===== src/rtl/uno_post_scale.sv =====
// uno_post_scale: multiplies the accumulated Taylor-series result by the scale
// factor, then rounds, normalizes and saturates the product according to the unary-op mode.
// Latency: 2 register stages. An input accepted at edge N is presented on res_o after edge N+1.
// Backpressure: in_ready is combinational (~s1_valid | s1_advance). Under a stall the
// pipe holds two results and stays bubble-free under continuous flow.
module uno_post_scale #(
  parameter int MUL_BW = 16,
  parameter int ACC_BW = 24,
  parameter int FRA_BW = 10,
  parameter int CNT_BW = 8
) (
  input  logic                     clk,
  input  logic                     rst_n,
  input  logic                     in_valid,
  output logic                     in_ready,
  input  logic [1:0]               gemm_uno,
  input  logic signed [ACC_BW-1:0] acc_i,
  input  logic signed [MUL_BW-1:0] scale_i,
  output logic                     out_valid,
  input  logic                     out_ready,
  output logic signed [MUL_BW-1:0] res_o,
  output logic                     sat_o,
  output logic [CNT_BW-1:0]        sat_cnt_o,
  input  logic                     sat_clr
);

  // Full-precision product width and one guard bit for the rounding add.
  localparam int P_BW = ACC_BW + MUL_BW;
  localparam int R_BW = P_BW + 1;

  // Rounding constant: half an LSB of the result, 2^(FRA_BW-1).
  localparam logic signed [R_BW-1:0] RND_HALF =
    {{(R_BW-FRA_BW){1'b0}}, 1'b1, {(FRA_BW-1){1'b0}}};

  // Result clamp limits expressed at the wide width.
  localparam logic signed [R_BW-1:0] SAT_MAX =
    {{(R_BW-MUL_BW+1){1'b0}}, {(MUL_BW-1){1'b1}}};
  localparam logic signed [R_BW-1:0] SAT_MIN =
    {{(R_BW-MUL_BW+1){1'b1}}, {(MUL_BW-1){1'b0}}};

  localparam logic [1:0] MODE_GEMM = 2'b00;
  localparam logic [1:0] MODE_DIV  = 2'b01;
  localparam logic [1:0] MODE_EXP  = 2'b10;

  localparam logic [CNT_BW-1:0] CNT_MAX = {CNT_BW{1'b1}};

  // Stage S1 state (multiply).
  logic                     s1_valid;
  logic [1:0]               s1_mode;
  logic signed [P_BW-1:0]   s1_p;
  logic signed [ACC_BW-1:0] s1_acc;

  // Handshake and flow-control terms.
  logic s2_load;
  logic s1_advance;
  logic in_fire;
  logic out_fire;

  // Product operands sign-extended to the full product width.
  logic signed [P_BW-1:0] acc_x;
  logic signed [P_BW-1:0] scl_x;
  logic signed [P_BW-1:0] prod;

  // Stage S2 combinational normalize and saturate.
  logic signed [R_BW-1:0]   r_wide;
  logic signed [MUL_BW-1:0] res_n;
  logic                     sat_n;

  // S2 (the output register) can take new data when it is empty or is being drained.
  assign out_fire   = out_valid & out_ready;
  assign s2_load    = ~out_valid | out_ready;
  assign s1_advance = s1_valid & s2_load;
  assign in_ready   = ~s1_valid | s1_advance;
  assign in_fire    = in_valid & in_ready;

  assign acc_x = P_BW'(acc_i);
  assign scl_x = P_BW'(scale_i);
  assign prod  = acc_x * scl_x;

  // S1: capture mode, the signed product and the raw accumulator for gemm passthrough.
  always_ff @(posedge clk) begin
    if (!rst_n) begin
      s1_valid <= 1'b0;
      s1_mode  <= MODE_GEMM;
      s1_p     <= '0;
      s1_acc   <= '0;
    end else begin
      if (in_ready) begin
        s1_valid <= in_valid;
      end
      if (in_fire) begin
        s1_mode <= gemm_uno;
        s1_p    <= prod;
        s1_acc  <= acc_i;
      end
    end
  end

  // Mode-dependent normalize: gemm passes acc, div/exp round half-up and drop the
  // fraction bits, log uses the raw product because its scale is an integer sign factor.
  always_comb begin
    r_wide = R_BW'(s1_p);
    case (s1_mode)
      MODE_GEMM: r_wide = R_BW'(s1_acc);
      MODE_DIV,
      MODE_EXP:  r_wide = (R_BW'(s1_p) + RND_HALF) >>> FRA_BW;
      default:   r_wide = R_BW'(s1_p);
    endcase
  end

  // Clamp the wide result into the signed MUL_BW range and flag any clamping.
  always_comb begin
    res_n = r_wide[MUL_BW-1:0];
    sat_n = 1'b0;
    if (r_wide > SAT_MAX) begin
      res_n = SAT_MAX[MUL_BW-1:0];
      sat_n = 1'b1;
    end else if (r_wide < SAT_MIN) begin
      res_n = SAT_MIN[MUL_BW-1:0];
      sat_n = 1'b1;
    end
  end

  // S2: output register. It holds steady while stalled and only loads data for a valid S1.
  always_ff @(posedge clk) begin
    if (!rst_n) begin
      out_valid <= 1'b0;
      res_o     <= '0;
      sat_o     <= 1'b0;
    end else if (s2_load) begin
      out_valid <= s1_valid;
      if (s1_valid) begin
        res_o <= res_n;
        sat_o <= sat_n;
      end
    end
  end

  // Debug counter of saturated results actually handed downstream. Clear wins over count.
  always_ff @(posedge clk) begin
    if (!rst_n) begin
      sat_cnt_o <= '0;
    end else if (sat_clr) begin
      sat_cnt_o <= '0;
    end else if (out_fire && sat_o && (sat_cnt_o != CNT_MAX)) begin
      sat_cnt_o <= sat_cnt_o + CNT_BW'(1);
    end
  end

endmodule


===== config.mk =====
export PLATFORM = asap7
export DESIGN_NAME = uno_post_scale
export DESIGN_NICKNAME = d
export VERILOG_FILES = /design/src/rtl/uno_post_scale.sv
export SDC_FILE = /design/constraint.sdc
export NUM_CORES = 1
export LEC_CHECK = 0
export ABC_CLOCK_PERIOD_IN_PS = 4360
export BUFFER_PORTS_ARGS = -buffer_cell BUFx2_ASAP7_75t_R
export CAP_MARGIN = 20
export CORE_MARGIN = 2.5
export CORE_UTILIZATION = 55
export CORNER = WC
export DETAILED_ROUTE_END_ITERATION = 7
export GPL_TIMING_DRIVEN = 0
export PLACE_DENSITY = 0.78
export SLEW_MARGIN = 20
export SYNTH_ARGS = -nofsm -noshare
export SYNTH_HDL_FRONTEND = slang
export SYNTH_SLANG_ARGS = --single-unit

===== constraint.sdc =====
# times in ps, capacitances in fF
create_clock -name clk -period 4360 [get_ports clk]
set_input_delay 654 -clock clk [delete_from_list [all_inputs] [get_ports clk]]
set_output_delay 654 -clock clk [all_outputs]
set_load 2 [all_outputs]

# Yosys cells after proc, flatten, opt, wreduce, memory -nomap -nowiden
# Cells that the tools add are included.
[word_totals]
register_bits = 93
in_bits = 47
out_inout_bits = 27
word_cells = 35
[op_classes]
addsub = 2
multipliers = 1
order_cmp = 2
eq_ne = 3
mux = 5
n_bitwise = 8
n_reduce_logical = 6
[op_table]
columns = ["operator", "n"]
rows = [
  ["41-bit case mux with 2 select lines", 1],
  ["40-bit by 11-bit adder with 41-bit output, second input constant", 1],
  ["41-bit by 16-bit greater-than comparator with 1-bit output, second input constant", 1],
  ["41-bit by 16-bit < comparator with 1-bit output, second input constant", 1],
  ["24-bit by 16-bit multiplier with 40-bit output", 1],
  ["16-bit 2-to-1 mux", 2],
  ["8-bit by 1-bit adder with 8-bit output, second input constant", 1],
  ["8-bit inequality test, second input constant", 1],
  ["2-bit OR reduction", 2],
  ["1-bit AND", 3],
  ["1-bit NOT", 3],
  ["2-bit by 1-bit == test with 1-bit output, second input constant", 1],
  ["2-bit == test, second input constant", 1],
  ["1-bit logical AND", 2],
  ["2-bit logical NOT", 1],
  ["1-bit 2-to-1 mux", 2],
  ["1-bit OR", 2],
  ["2-bit AND reduction", 1],
]

# Depth between registers and ports, before layout
# Gate-level depths: netlist of run 1.
[depth]
depth_word = 6
ltp_mapped = 29
mapped_depth_nobuf = 26

# Worst setup path before layout of run 1
# OpenSTA, ideal clock, no wires.
[synth_path]
path_kind = "input to register"
from = "in scale_i[2]"
to = "reg s1_p[38]"
setup_time_ps = 28.1
arrival_time_ps = 1940.0
required_time_ps = 4331.9
path_slack_ps = 2391.9
path_stages = 26
n_path_buf = 1
cell_sequence = "BUFx2 -> XNOR2x2 -> XNOR2x2 -> AND2x2 -> AO21x1 -> AO32x1 -> NAND2x1 -> INVx1 -> FAx1 -> INVx1 -> FAx1 -> INVx1 -> FAx1 -> INVx1 -> FAx1 -> XOR2x2 -> NAND2x1 -> OA21x2 -> MAJx2 -> MAJx2 -> MAJx2 -> MAJx2 -> OA21x2 -> XNOR2x2 -> AO21x1 -> AND2x2"
[synth_between]
elab_chain_cells = 1
[synth_lines]
columns = ["item", "line", "text"]
rows = [
  ["from (decl)", "18", "input logic signed [MUL_BW-1:0] scale_i,"],
  ["24-bit by 16-bit multiplier with 40-bit output", "78", "assign prod = acc_x * scl_x;"],
  ["to (signal assigned)", "93", "s1_p <= prod;"],
  ["to (decl)", "50", "logic signed [P_BW-1:0] s1_p;"],
]
# Every way passes these cells.
# A chain may end at the register's enable or synchronous reset.

# Final worst setup path of run 1
[layout_path]
from = "in scale_i[1]"
to = "reg s1_p[34]"
# Same word-level chain as after synthesis.

==> results of run 1 <==
-- logic make-up after synthesis --
logic type               count (synthesis)  share of synthesized area
AND/OR/NAND/NOR                        752                      0.242
buffers and inverters                  852                      0.160
adder cells (fa/ha/maj)                395                      0.279
flip-flops                              93                     0.0982
AO/OA/AOI/OAI                          283                      0.121
XOR/XNOR                               172                      0.100
-- flip-flops by register name, indices dropped and copies added, names as in the netlist --
name / count
s1_mode: 2
s1_p: 40
out_valid: 1
s1_acc: 24
s1_valid: 1
sat_o: 1
res_o: 16
sat_cnt_o: 8
-- layer usage --
layer / vias to the layer above / share of wire
M5: 6 / 0.029
M6: 0 / 0.00016
M4: 126 / 0.13
M7: - / 0
M1: 6919 / -
M3: 1544 / 0.52
M2: 11160 / 0.32
-- layout make-up --
cell class | instances | share of cell area
plain buffers | 228 | 0.0590
clock buffers | 11 | 0.00615
clock inverters | 5 | 0.00259
inverters | 624 | 0.0951
multi-input cells | 1602 | 0.713
flip-flops and latches | 93 | 0.0945
well taps | 164 | 0.0167
repair buffers | 50 | 0.0127
-- Yosys cell counts (18+ instances only) --
cell type	number	area, sq um
AOI21x1	35	4.08
INVx1	624	27.3
NAND2x1	120	10.5
OR3x1	45	3.94
OA21x2	66	6.74
AND3x1	46	4.02
FAx1	345	70.4
MAJx2	50	6.56
OR2x2	62	5.42
NOR2x1	78	6.82
AND2x2	356	31.1
XOR2x2	61	9.78
DFFHQNx1	93	27.1
BUFx2	217	15.8
OA211x2	87	10.1
XNOR2x2	110	17.6
OAI21x1	18	2.10
AO21x1	31	2.71
-- worst paths after layout --
kind / slack, ps / endpoint / cells past startpoint
worst min-delay path: 88 / res_o[14]$_SDFFE_PN0P_ / 1
worst max-delay path: 2260 / s1_p[34]$_SDFFE_PN0P_ / 27
worst max register to register: 3426 / res_o[1]$_SDFFE_PN0P_ / 14
worst min register to register: 88 / res_o[14]$_SDFFE_PN0P_ / 1
-- worst register-to-register path: stages, from the launching register on --
cell      delay [ps]
DFFHQNx1         110
OR5x1            106
OR4x1             69
BUFx4f            40
OR5x1             91
BUFx6f            44
OR4x1             73
XNOR2x1           40
AO222x2           69
OR4x1             67
OR3x1             49
NAND2x1           27
AND3x2            60
AO32x1            45
BUFx3             26
-- metrics by stage --
| step | hold slack [ps] | setup slack [ps] | area, sq um |
|---|---|---|---|
| 2_1_floorplan | 81.3 | 2392 | 276 |
| 3_3_place_gp | 86.0 | 2222 | 284 |
| 5_1_grt | 89.7 | 2227 | 287 |
| 6_report | 88.0 | 2260 | 287 |
| 3_5_place_dp | 87.2 | 2198 | 284 |
| 4_1_cts | 87.4 | 2280 | 287 |
==> flow_summary_export.csv, run 1 <==
group,metric,value,unit
outcome,status,"finished, final reports clean",
cells_and_area,layout_common_cells,"INVx1 (624), AND2x2 (356), FAx1 (345), BUFx2 (268), NAND2x1 (120)",
worst_setup_path,cp-start-kind,"input port",
synthesis,synth_nets,2939,
worst_setup_path,arrival,2156,ps
worst_setup_path,critPathKind,"in -> reg",
grt,top_usage_layer,"M2",
synthesis,synth.distinct_cells,41,
placement,placed_cells,2759,
cells_and_area,syn2layout_area_growth,3.96,%
drt,wl_m2,1.97,mm
sta,min_period,2100,ps
floorplanning,core-area,495,sq um
clocking,cts.sinks,93,
sta,worst-slew-pin-transition,228,ps
cells_and_area,layout.cells.non_filler,2777,
clocking,hold_buffers,0,
clocking,clk_path_buf_depth,2,
run,drv_cap,0,
grt,grt_max_degree,17,
synthesis,ys_warn_count,1,
synthesis,async_reset_ff_frac,0,
sta,fin_skew,5.66,ps
min_path,min_path_type,"reg -> reg",
floorplanning,die_w,27.4,microns
synthesis,syn_avg_cell_area,0.108,sq um
grt,grt_use_total,0.0996,
floorplanning,num_rows,82,
sta,relSlewSlack,0.287,
sta,setup_viol,0,
clocking,cts.clk_slew.worst_paths,26,ps
cells_and_area,n_fill_cell,2530,
clocking,postCtsSetupBuffers,0,
drt,num_vias,19755,
drt,route.detailed.drc,0,
drt,drt-total-wl,6.18,mm
floorplanning,start_util,0.558,
cells_and_area,drive_above_1_share,0.426,
cells_and_area,fin_nets,3000,
worst_setup_path,regToRegStartpoint,"s1_p[12]$_SDFFE_PN0P_",
clocking,root_buffer,"BUFx8",
worst_setup_path,crit_start,"scale_i[1]",
drt,route.m3.wl,3.20,mm
cells_and_area,multi_input_area,205,sq um
grt,grtUsagem2,0.226,
drt,wl_per_cell,2.22,microns
synthesis,ys_seq_elements,93,
grt,grt_pass1_vias,18782,
min_path,min_from,"res_o[14]$_SDFFE_PN0P_",
floorplanning,pin_count,74,
worst_setup_path,critical_path.max_stage_delay,150,ps
drt,drt_first_pass_iters,5,
worst_setup_path,cp_max_fo,10,
drt,viasPerCell,7.11,
grt,use_m3,0.216,
cells_and_area,regArea,27.1,sq um
cells_and_area,layout_commonest_cell,"INVx1",
grt,overflow,0,
sta,finalCritPeriodShare,0.482,
synthesis,syn_area,276,sq um
sta,fin_tns_setup,0,ps
clocking,cts.htree.levels,3,
floorplanning,die_area,751,sq um
clocking,cts_tree,"done",
sta,finalHoldViolations,0,
placement,routabilityCongestion,0.644,
drt,initialDrtViolationCount,543,
grt,grt_pass1_wl,9.79,mm
placement,port_buffers,46,
sta,rsz0062_at_grt,"false",
cells_and_area,antenna_cells,0,
worst_setup_path,slowest_stage,"FAx1",
clocking,clk_latency,80,ps
drt,ant_nets,0,
grt,globalRoutem4Util,0.0184,
clocking,post_cts_resized,0,
synthesis,ys_seq_area_frac,0.0982,
worst_setup_path,cp-end-kind,"register",
placement,dp_hpwl,5.37,mm
worst_setup_path,critPathBufInv,7,
clocking,cts_buffers,9,
worst_setup_path,cp.required,4416,ps
sta,maxSlewViolCount,0,
synthesis,synth_cells,2547,
drt,wl_m4,828,microns
cells_and_area,final_util,0.580,
synthesis,ys.flop_type,"DFFHQNx1",
sta,fmax,0.476,GHz
worst_setup_path,path_delay_family,"adder cells",
floorplanning,die_h,27.4,microns
Power of run 1 is not shown: default switching activity piles up to over one toggle a cycle in this logic, so the estimate is an artifact.
==> run 2, diff against run 1 <==
--- a/config.mk
+++ b/config.mk
@@ -5,7 +5,7 @@
 export SDC_FILE = /design/constraint.sdc
 export NUM_CORES = 1
 export LEC_CHECK = 0
-export ABC_CLOCK_PERIOD_IN_PS = 4360
+export ABC_CLOCK_PERIOD_IN_PS = 1920
 export BUFFER_PORTS_ARGS = -buffer_cell BUFx2_ASAP7_75t_R
 export CAP_MARGIN = 20
 export CORE_MARGIN = 2.5
@@ -13,7 +13,7 @@
 export CORNER = WC
 export DETAILED_ROUTE_END_ITERATION = 7
 export GPL_TIMING_DRIVEN = 0
-export PLACE_DENSITY = 0.78
+export PLACE_DENSITY = 0.81
 export SLEW_MARGIN = 20
 export SYNTH_ARGS = -nofsm -noshare
 export SYNTH_HDL_FRONTEND = slang
==> constraint.sdc (replaced) <==
# times in ps, capacitances in fF
create_clock -name clk -period 1920 [get_ports clk]
set_input_delay 288 -clock clk [delete_from_list [all_inputs] [get_ports clk]]
set_output_delay 288 -clock clk [all_outputs]
set_load 2 [all_outputs]
==> flow_summary_export.csv, run 2 (synthesized netlist as in run 1, its figures left out) <==
group,metric,value,unit
clocking,cts.clk_slew.worst_paths,25,ps
sta,fmax,0.576,GHz
floorplanning,num_rows,82,
grt,grt_max_degree,15,
grt,overflow,0,
run,drv_cap,0,
clocking,clk_path_buf_depth,2,
sta,rsz0062_at_grt,"false",
clocking,cts_buffers,9,
cells_and_area,biggestRegsByFlops,"s1_p x40, s1_acc x24, res_o x16",
drt,initialDrtViolationCount,512,
floorplanning,die_w,27.4,microns
drt,num_vias,19756,
drt,viasPerCell,7.12,
outcome,status,"finished, final reports clean",
clocking,postCtsSetupBuffers,0,
worst_setup_path,reg2reg_slack,985,ps
sta,min_period,1735,ps
placement,port_buffers,46,
sta,worst-slew-pin-transition,244,ps
clocking,cts.htree.levels,3,
placement,dp_hpwl,5.34,mm
cells_and_area,n_fill_cell,2463,
cells_and_area,syn2layout_area_growth,3.82,%
drt,ant_nets,0,
sta,maxSlewViolCount,0,
worst_setup_path,cp_max_fo,10,
clocking,post_cts_resized,0,
clocking,cts_tree,"done",
clocking,hold_buffers,0,
worst_setup_path,critPathKind,"in -> reg",
placement,routabilityCongestion,0.674,
drt,wl_m2,1.92,mm
worst_setup_path,arrival,1792,ps
drt,drt_first_pass_iters,4,
floorplanning,core-area,495,sq um
sta,fin_skew,5.06,ps
worst_setup_path,critPathBufInv,7,
cells_and_area,layout_commonest_cell,"INVx1",
drt,route.m3.wl,3.12,mm
grt,grt_pass1_wl,9.86,mm
clocking,cts.sinks,93,
floorplanning,start_util,0.558,
cells_and_area,largest_reg_flops,40,
worst_setup_path,critical_path.max_stage_delay,145,ps
sta,finalHoldViolations,0,
sta,relSlewSlack,0.237,
worst_setup_path,slowest_stage,"FAx1",
worst_setup_path,cp-start-kind,"input port",
clocking,clk_latency,80,ps
worst_setup_path,cp.required,1977,ps
sta,setup_viol,0,
floorplanning,die_area,751,sq um
drt,wl_m4,894,microns
drt,drt-total-wl,6.16,mm
drt,route.detailed.drc,0,
grt,grt_pass1_vias,19020,
grt,grt_use_total,0.0999,
cells_and_area,drive_above_1_share,0.426,
cells_and_area,layout_common_cells,"INVx1 (624), AND2x2 (356), FAx1 (345), BUFx2 (268), NAND2x1 (120)",
floorplanning,pin_count,74,
floorplanning,die_h,27.4,microns
clocking,root_buffer,"BUFx8",
cells_and_area,antenna_cells,0,
drt,wl_per_cell,2.22,microns
cells_and_area,fin_nets,3000,
worst_setup_path,cp-end-kind,"register",
worst_setup_path,path_delay_family,"adder cells",
min_path,min_path_type,"reg -> reg",
cells_and_area,largest_register,"s1_p",
sta,finalCritPeriodShare,0.903,
sta,fin_tns_setup,0,ps
## run 2: worst paths after layout
kind                     startpoint                      to  cells past startpoint
max reg2reg   s1_p[12]$_SDFFE_PN0P_   res_o[2]$_SDFFE_PN0P_                     14
min          res_o[14]$_SDFFE_PN0P_  res_o[14]$_SDFFE_PN0P_                      1
max                      scale_i[1]   s1_p[34]$_SDFFE_PN0P_                     27
min reg2reg  res_o[14]$_SDFFE_PN0P_  res_o[14]$_SDFFE_PN0P_                      1
## run 2: worst register-to-register path: cells and delay by family (launching register included)
| family | cells | stage delay (ps) |
|---|---|---|
| xor gates and xnor gates | 1 | 39 |
| and+or+nand+nor | 8 | 545 |
| buffers and inverters | 3 | 112 |
| DFF | 1 | 110 |
| AOI/OAI and AO/OA | 2 | 113 |
## run 2: cell type report
| type | instances | area (sq um) | area share |
|---|---|---|---|
| multi-input cells | 1602 | 205 | 0.714 |
| inverters | 624 | 27.3 | 0.0952 |
| flip-flops and latches | 93 | 27.1 | 0.0946 |
| plain buffers | 228 | 16.9 | 0.0591 |
| well taps | 164 | 4.78 | 0.0167 |
| repair buffers | 50 | 3.65 | 0.0127 |
| clock buffers | 12 | 1.88 | 0.00656 |
| clock inverters | 3 | 0.248 | 0.000865 |
## run 2: per-layer routing
metal  track usage  up-vias  share of wire
M7               0        -              0
M6               0        0              0
M5          0.0239        0          0.037
M4          0.0296      126           0.15
M3           0.210     1582           0.51
M2           0.219    11128           0.31
M1               -     6920              -
## run 2: through the flow
stage / cell area (sq um) / hold WS [ps] / instances / worst slack (ps) / utilization
after floorplan: 276 / 81.3 / 2547 / 318 / -
after global placement: 284 / 85.4 / 2757 / 144 / 0.574
after detailed placement: 284 / 86.2 / 2759 / 127 / 0.575
after CTS: 286 / 86.5 / 2774 / 210 / 0.579
after global routing: 287 / 91.8 / 2776 / 145 / 0.579
final: 287 / 87.5 / 2776 / 185 / 0.579
Power of run 2 is left out for the same reason.
==> run 3, diff against run 2 <==
--- a/config.mk
+++ b/config.mk
@@ -9,11 +9,11 @@
 export BUFFER_PORTS_ARGS = -buffer_cell BUFx2_ASAP7_75t_R
 export CAP_MARGIN = 20
 export CORE_MARGIN = 2.5
-export CORE_UTILIZATION = 55
+export CORE_UTILIZATION = 58
 export CORNER = WC
 export DETAILED_ROUTE_END_ITERATION = 7
 export GPL_TIMING_DRIVEN = 0
-export PLACE_DENSITY = 0.81
+export PLACE_DENSITY = 0.84
 export SLEW_MARGIN = 20
 export SYNTH_ARGS = -nofsm -noshare
 export SYNTH_HDL_FRONTEND = slang
==> flow_summary_export.csv, run 3 (synthesized netlist as in run 1, its figures left out) <==
group,metric,value,unit
clocking,cts.sinks,93,
cells_and_area,n_fill_cell,2283,
cells_and_area,largest_reg_flops,40,
sta,setup_viol,0,
worst_setup_path,cp.required,1977,ps
worst_setup_path,cp-start-kind,"input port",
worst_setup_path,arrival,1795,ps
cells_and_area,biggestRegsByFlops,"s1_p x40, s1_acc x24, res_o x16",
clocking,cts.htree.levels,3,
floorplanning,core-area,470,sq um
sta,fin_skew,6.12,ps
cells_and_area,layout_common_cells,"INVx1 (624), AND2x2 (356), FAx1 (345), BUFx2 (267), NAND2x1 (120)",
floorplanning,num_rows,80,
sta,worst-slew-pin-transition,231,ps
cells_and_area,fin_nets,3000,
sta,rsz0062_at_grt,"false",
cells_and_area,layout_commonest_cell,"INVx1",
grt,grt_max_degree,18,
cells_and_area,multi_input_area,205,sq um
worst_setup_path,cp_max_fo,10,
placement,dp_slack,120,ps
worst_setup_path,critPathKind,"in -> reg",
drt,drt-total-wl,6.13,mm
clocking,cts_buffers,9,
clocking,root_buffer,"BUFx8",
drt,route.detailed.drc,0,
sta,finalHoldViolations,0,
floorplanning,die_w,26.8,microns
drt,viasPerCell,7.14,
grt,grt_pass1_wl,9.78,mm
cells_and_area,syn2layout_area_growth,4.08,%
clocking,postCtsSetupBuffers,0,
run,drv_cap,0,
floorplanning,start_util,0.587,
sta,maxSlewViolCount,0,
drt,num_vias,19801,
floorplanning,pin_count,74,
min_path,min_path_type,"reg -> reg",
drt,wl_per_cell,2.21,microns
floorplanning,die_h,26.8,microns
placement,port_buffers,46,
sta,relSlewSlack,0.278,
grt,grt_use_total,0.103,
grt,grt_pass1_vias,18915,
cells_and_area,largest_register,"s1_p",
cells_and_area,regArea,27.1,sq um
clocking,cts_tree,"done",
drt,drt_first_pass_iters,4,
worst_setup_path,cp-end-kind,"register",
grt,overflow,0,
sta,whs,85.6,ps
clocking,clk_path_buf_depth,2,
sta,timing.final.ws_setup,182,ps
sta,finalCritPeriodShare,0.905,
clocking,hold_buffers,0,
clocking,cts.clk_slew.worst_paths,27,ps
cells_and_area,drive_above_1_share,0.426,
clocking,clk_latency,81,ps
placement,dp_hpwl,5.30,mm
outcome,status,"finished, final reports clean",
floorplanning,die_area,719,sq um
drt,initialDrtViolationCount,506,
cells_and_area,antenna_cells,0,
sta,min_period,1738,ps
clocking,post_cts_resized,0,
sta,fin_tns_setup,0,ps
drt,ant_nets,0,
sta,fmax,0.575,GHz
placement,routabilityCongestion,0.658,
run 3: cell type report:
cell class              instances  share of cell area
plain buffers                 228              0.0589
clock buffers                  11             0.00690
clock inverters                 5             0.00335
inverters                     624              0.0950
multi-input cells            1602               0.713
flip-flops and latches         93              0.0944
well taps                     160              0.0162
repair buffers                 50              0.0127
run 3: critical path, cell delays in order:
cell and delay [ps]:
BUFx2 27, BUFx2 58, BUFx2 67, AND2x2 45
FAx1 133, INVx1 58, XNOR2x2 72, AND3x1 27
BUFx2 36, FAx1 150, INVx1 69, XNOR2x2 75
XNOR2x2 51, FAx1 48, INVx1 34, FAx1 44
MAJx2 58, MAJx2 46, OA21x2 45, OA21x2 44
OA211x2 57, OA31x2 49, OA211x2 61, OR3x1 49
NAND2x1 20, XNOR2x2 57, AOI21x1 18
run 3: metal layers:
| layer | global-route usage | routed length (microns) |
|---|---|---|
| M4 | 0.0266 | 891 |
| M3 | 0.220 | 3150 |
| M7 | 0 | 0 |
| M6 | 0 | 4 |
| M5 | 0.0244 | 230 |
| M2 | 0.224 | 1850 |
run 3: path summary, 6_finish.rpt:
check | startpoint | end | slack, ps | depth (start not counted)
max reg2reg | s1_p[10]$_SDFFE_PN0P_ | res_o[4]$_SDFFE_PN0P_ | 984 | 14
min | res_o[14]$_SDFFE_PN0P_ | res_o[14]$_SDFFE_PN0P_ | 86 | 1
min reg2reg | res_o[14]$_SDFFE_PN0P_ | res_o[14]$_SDFFE_PN0P_ | 86 | 1
max | scale_i[1] | s1_p[34]$_SDFFE_PN0P_ | 182 | 27
run 3: stage by stage:
step | std cells | cell area [sq um] | util
global placement | 2753 | 284 | 0.604
floorplan | 2547 | 276 | -
global route | 2773 | 287 | 0.611
finish | 2773 | 287 | 0.611
CTS | 2771 | 287 | 0.611
detailed placement | 2755 | 284 | 0.605
Power of run 3 is left out for the same reason.
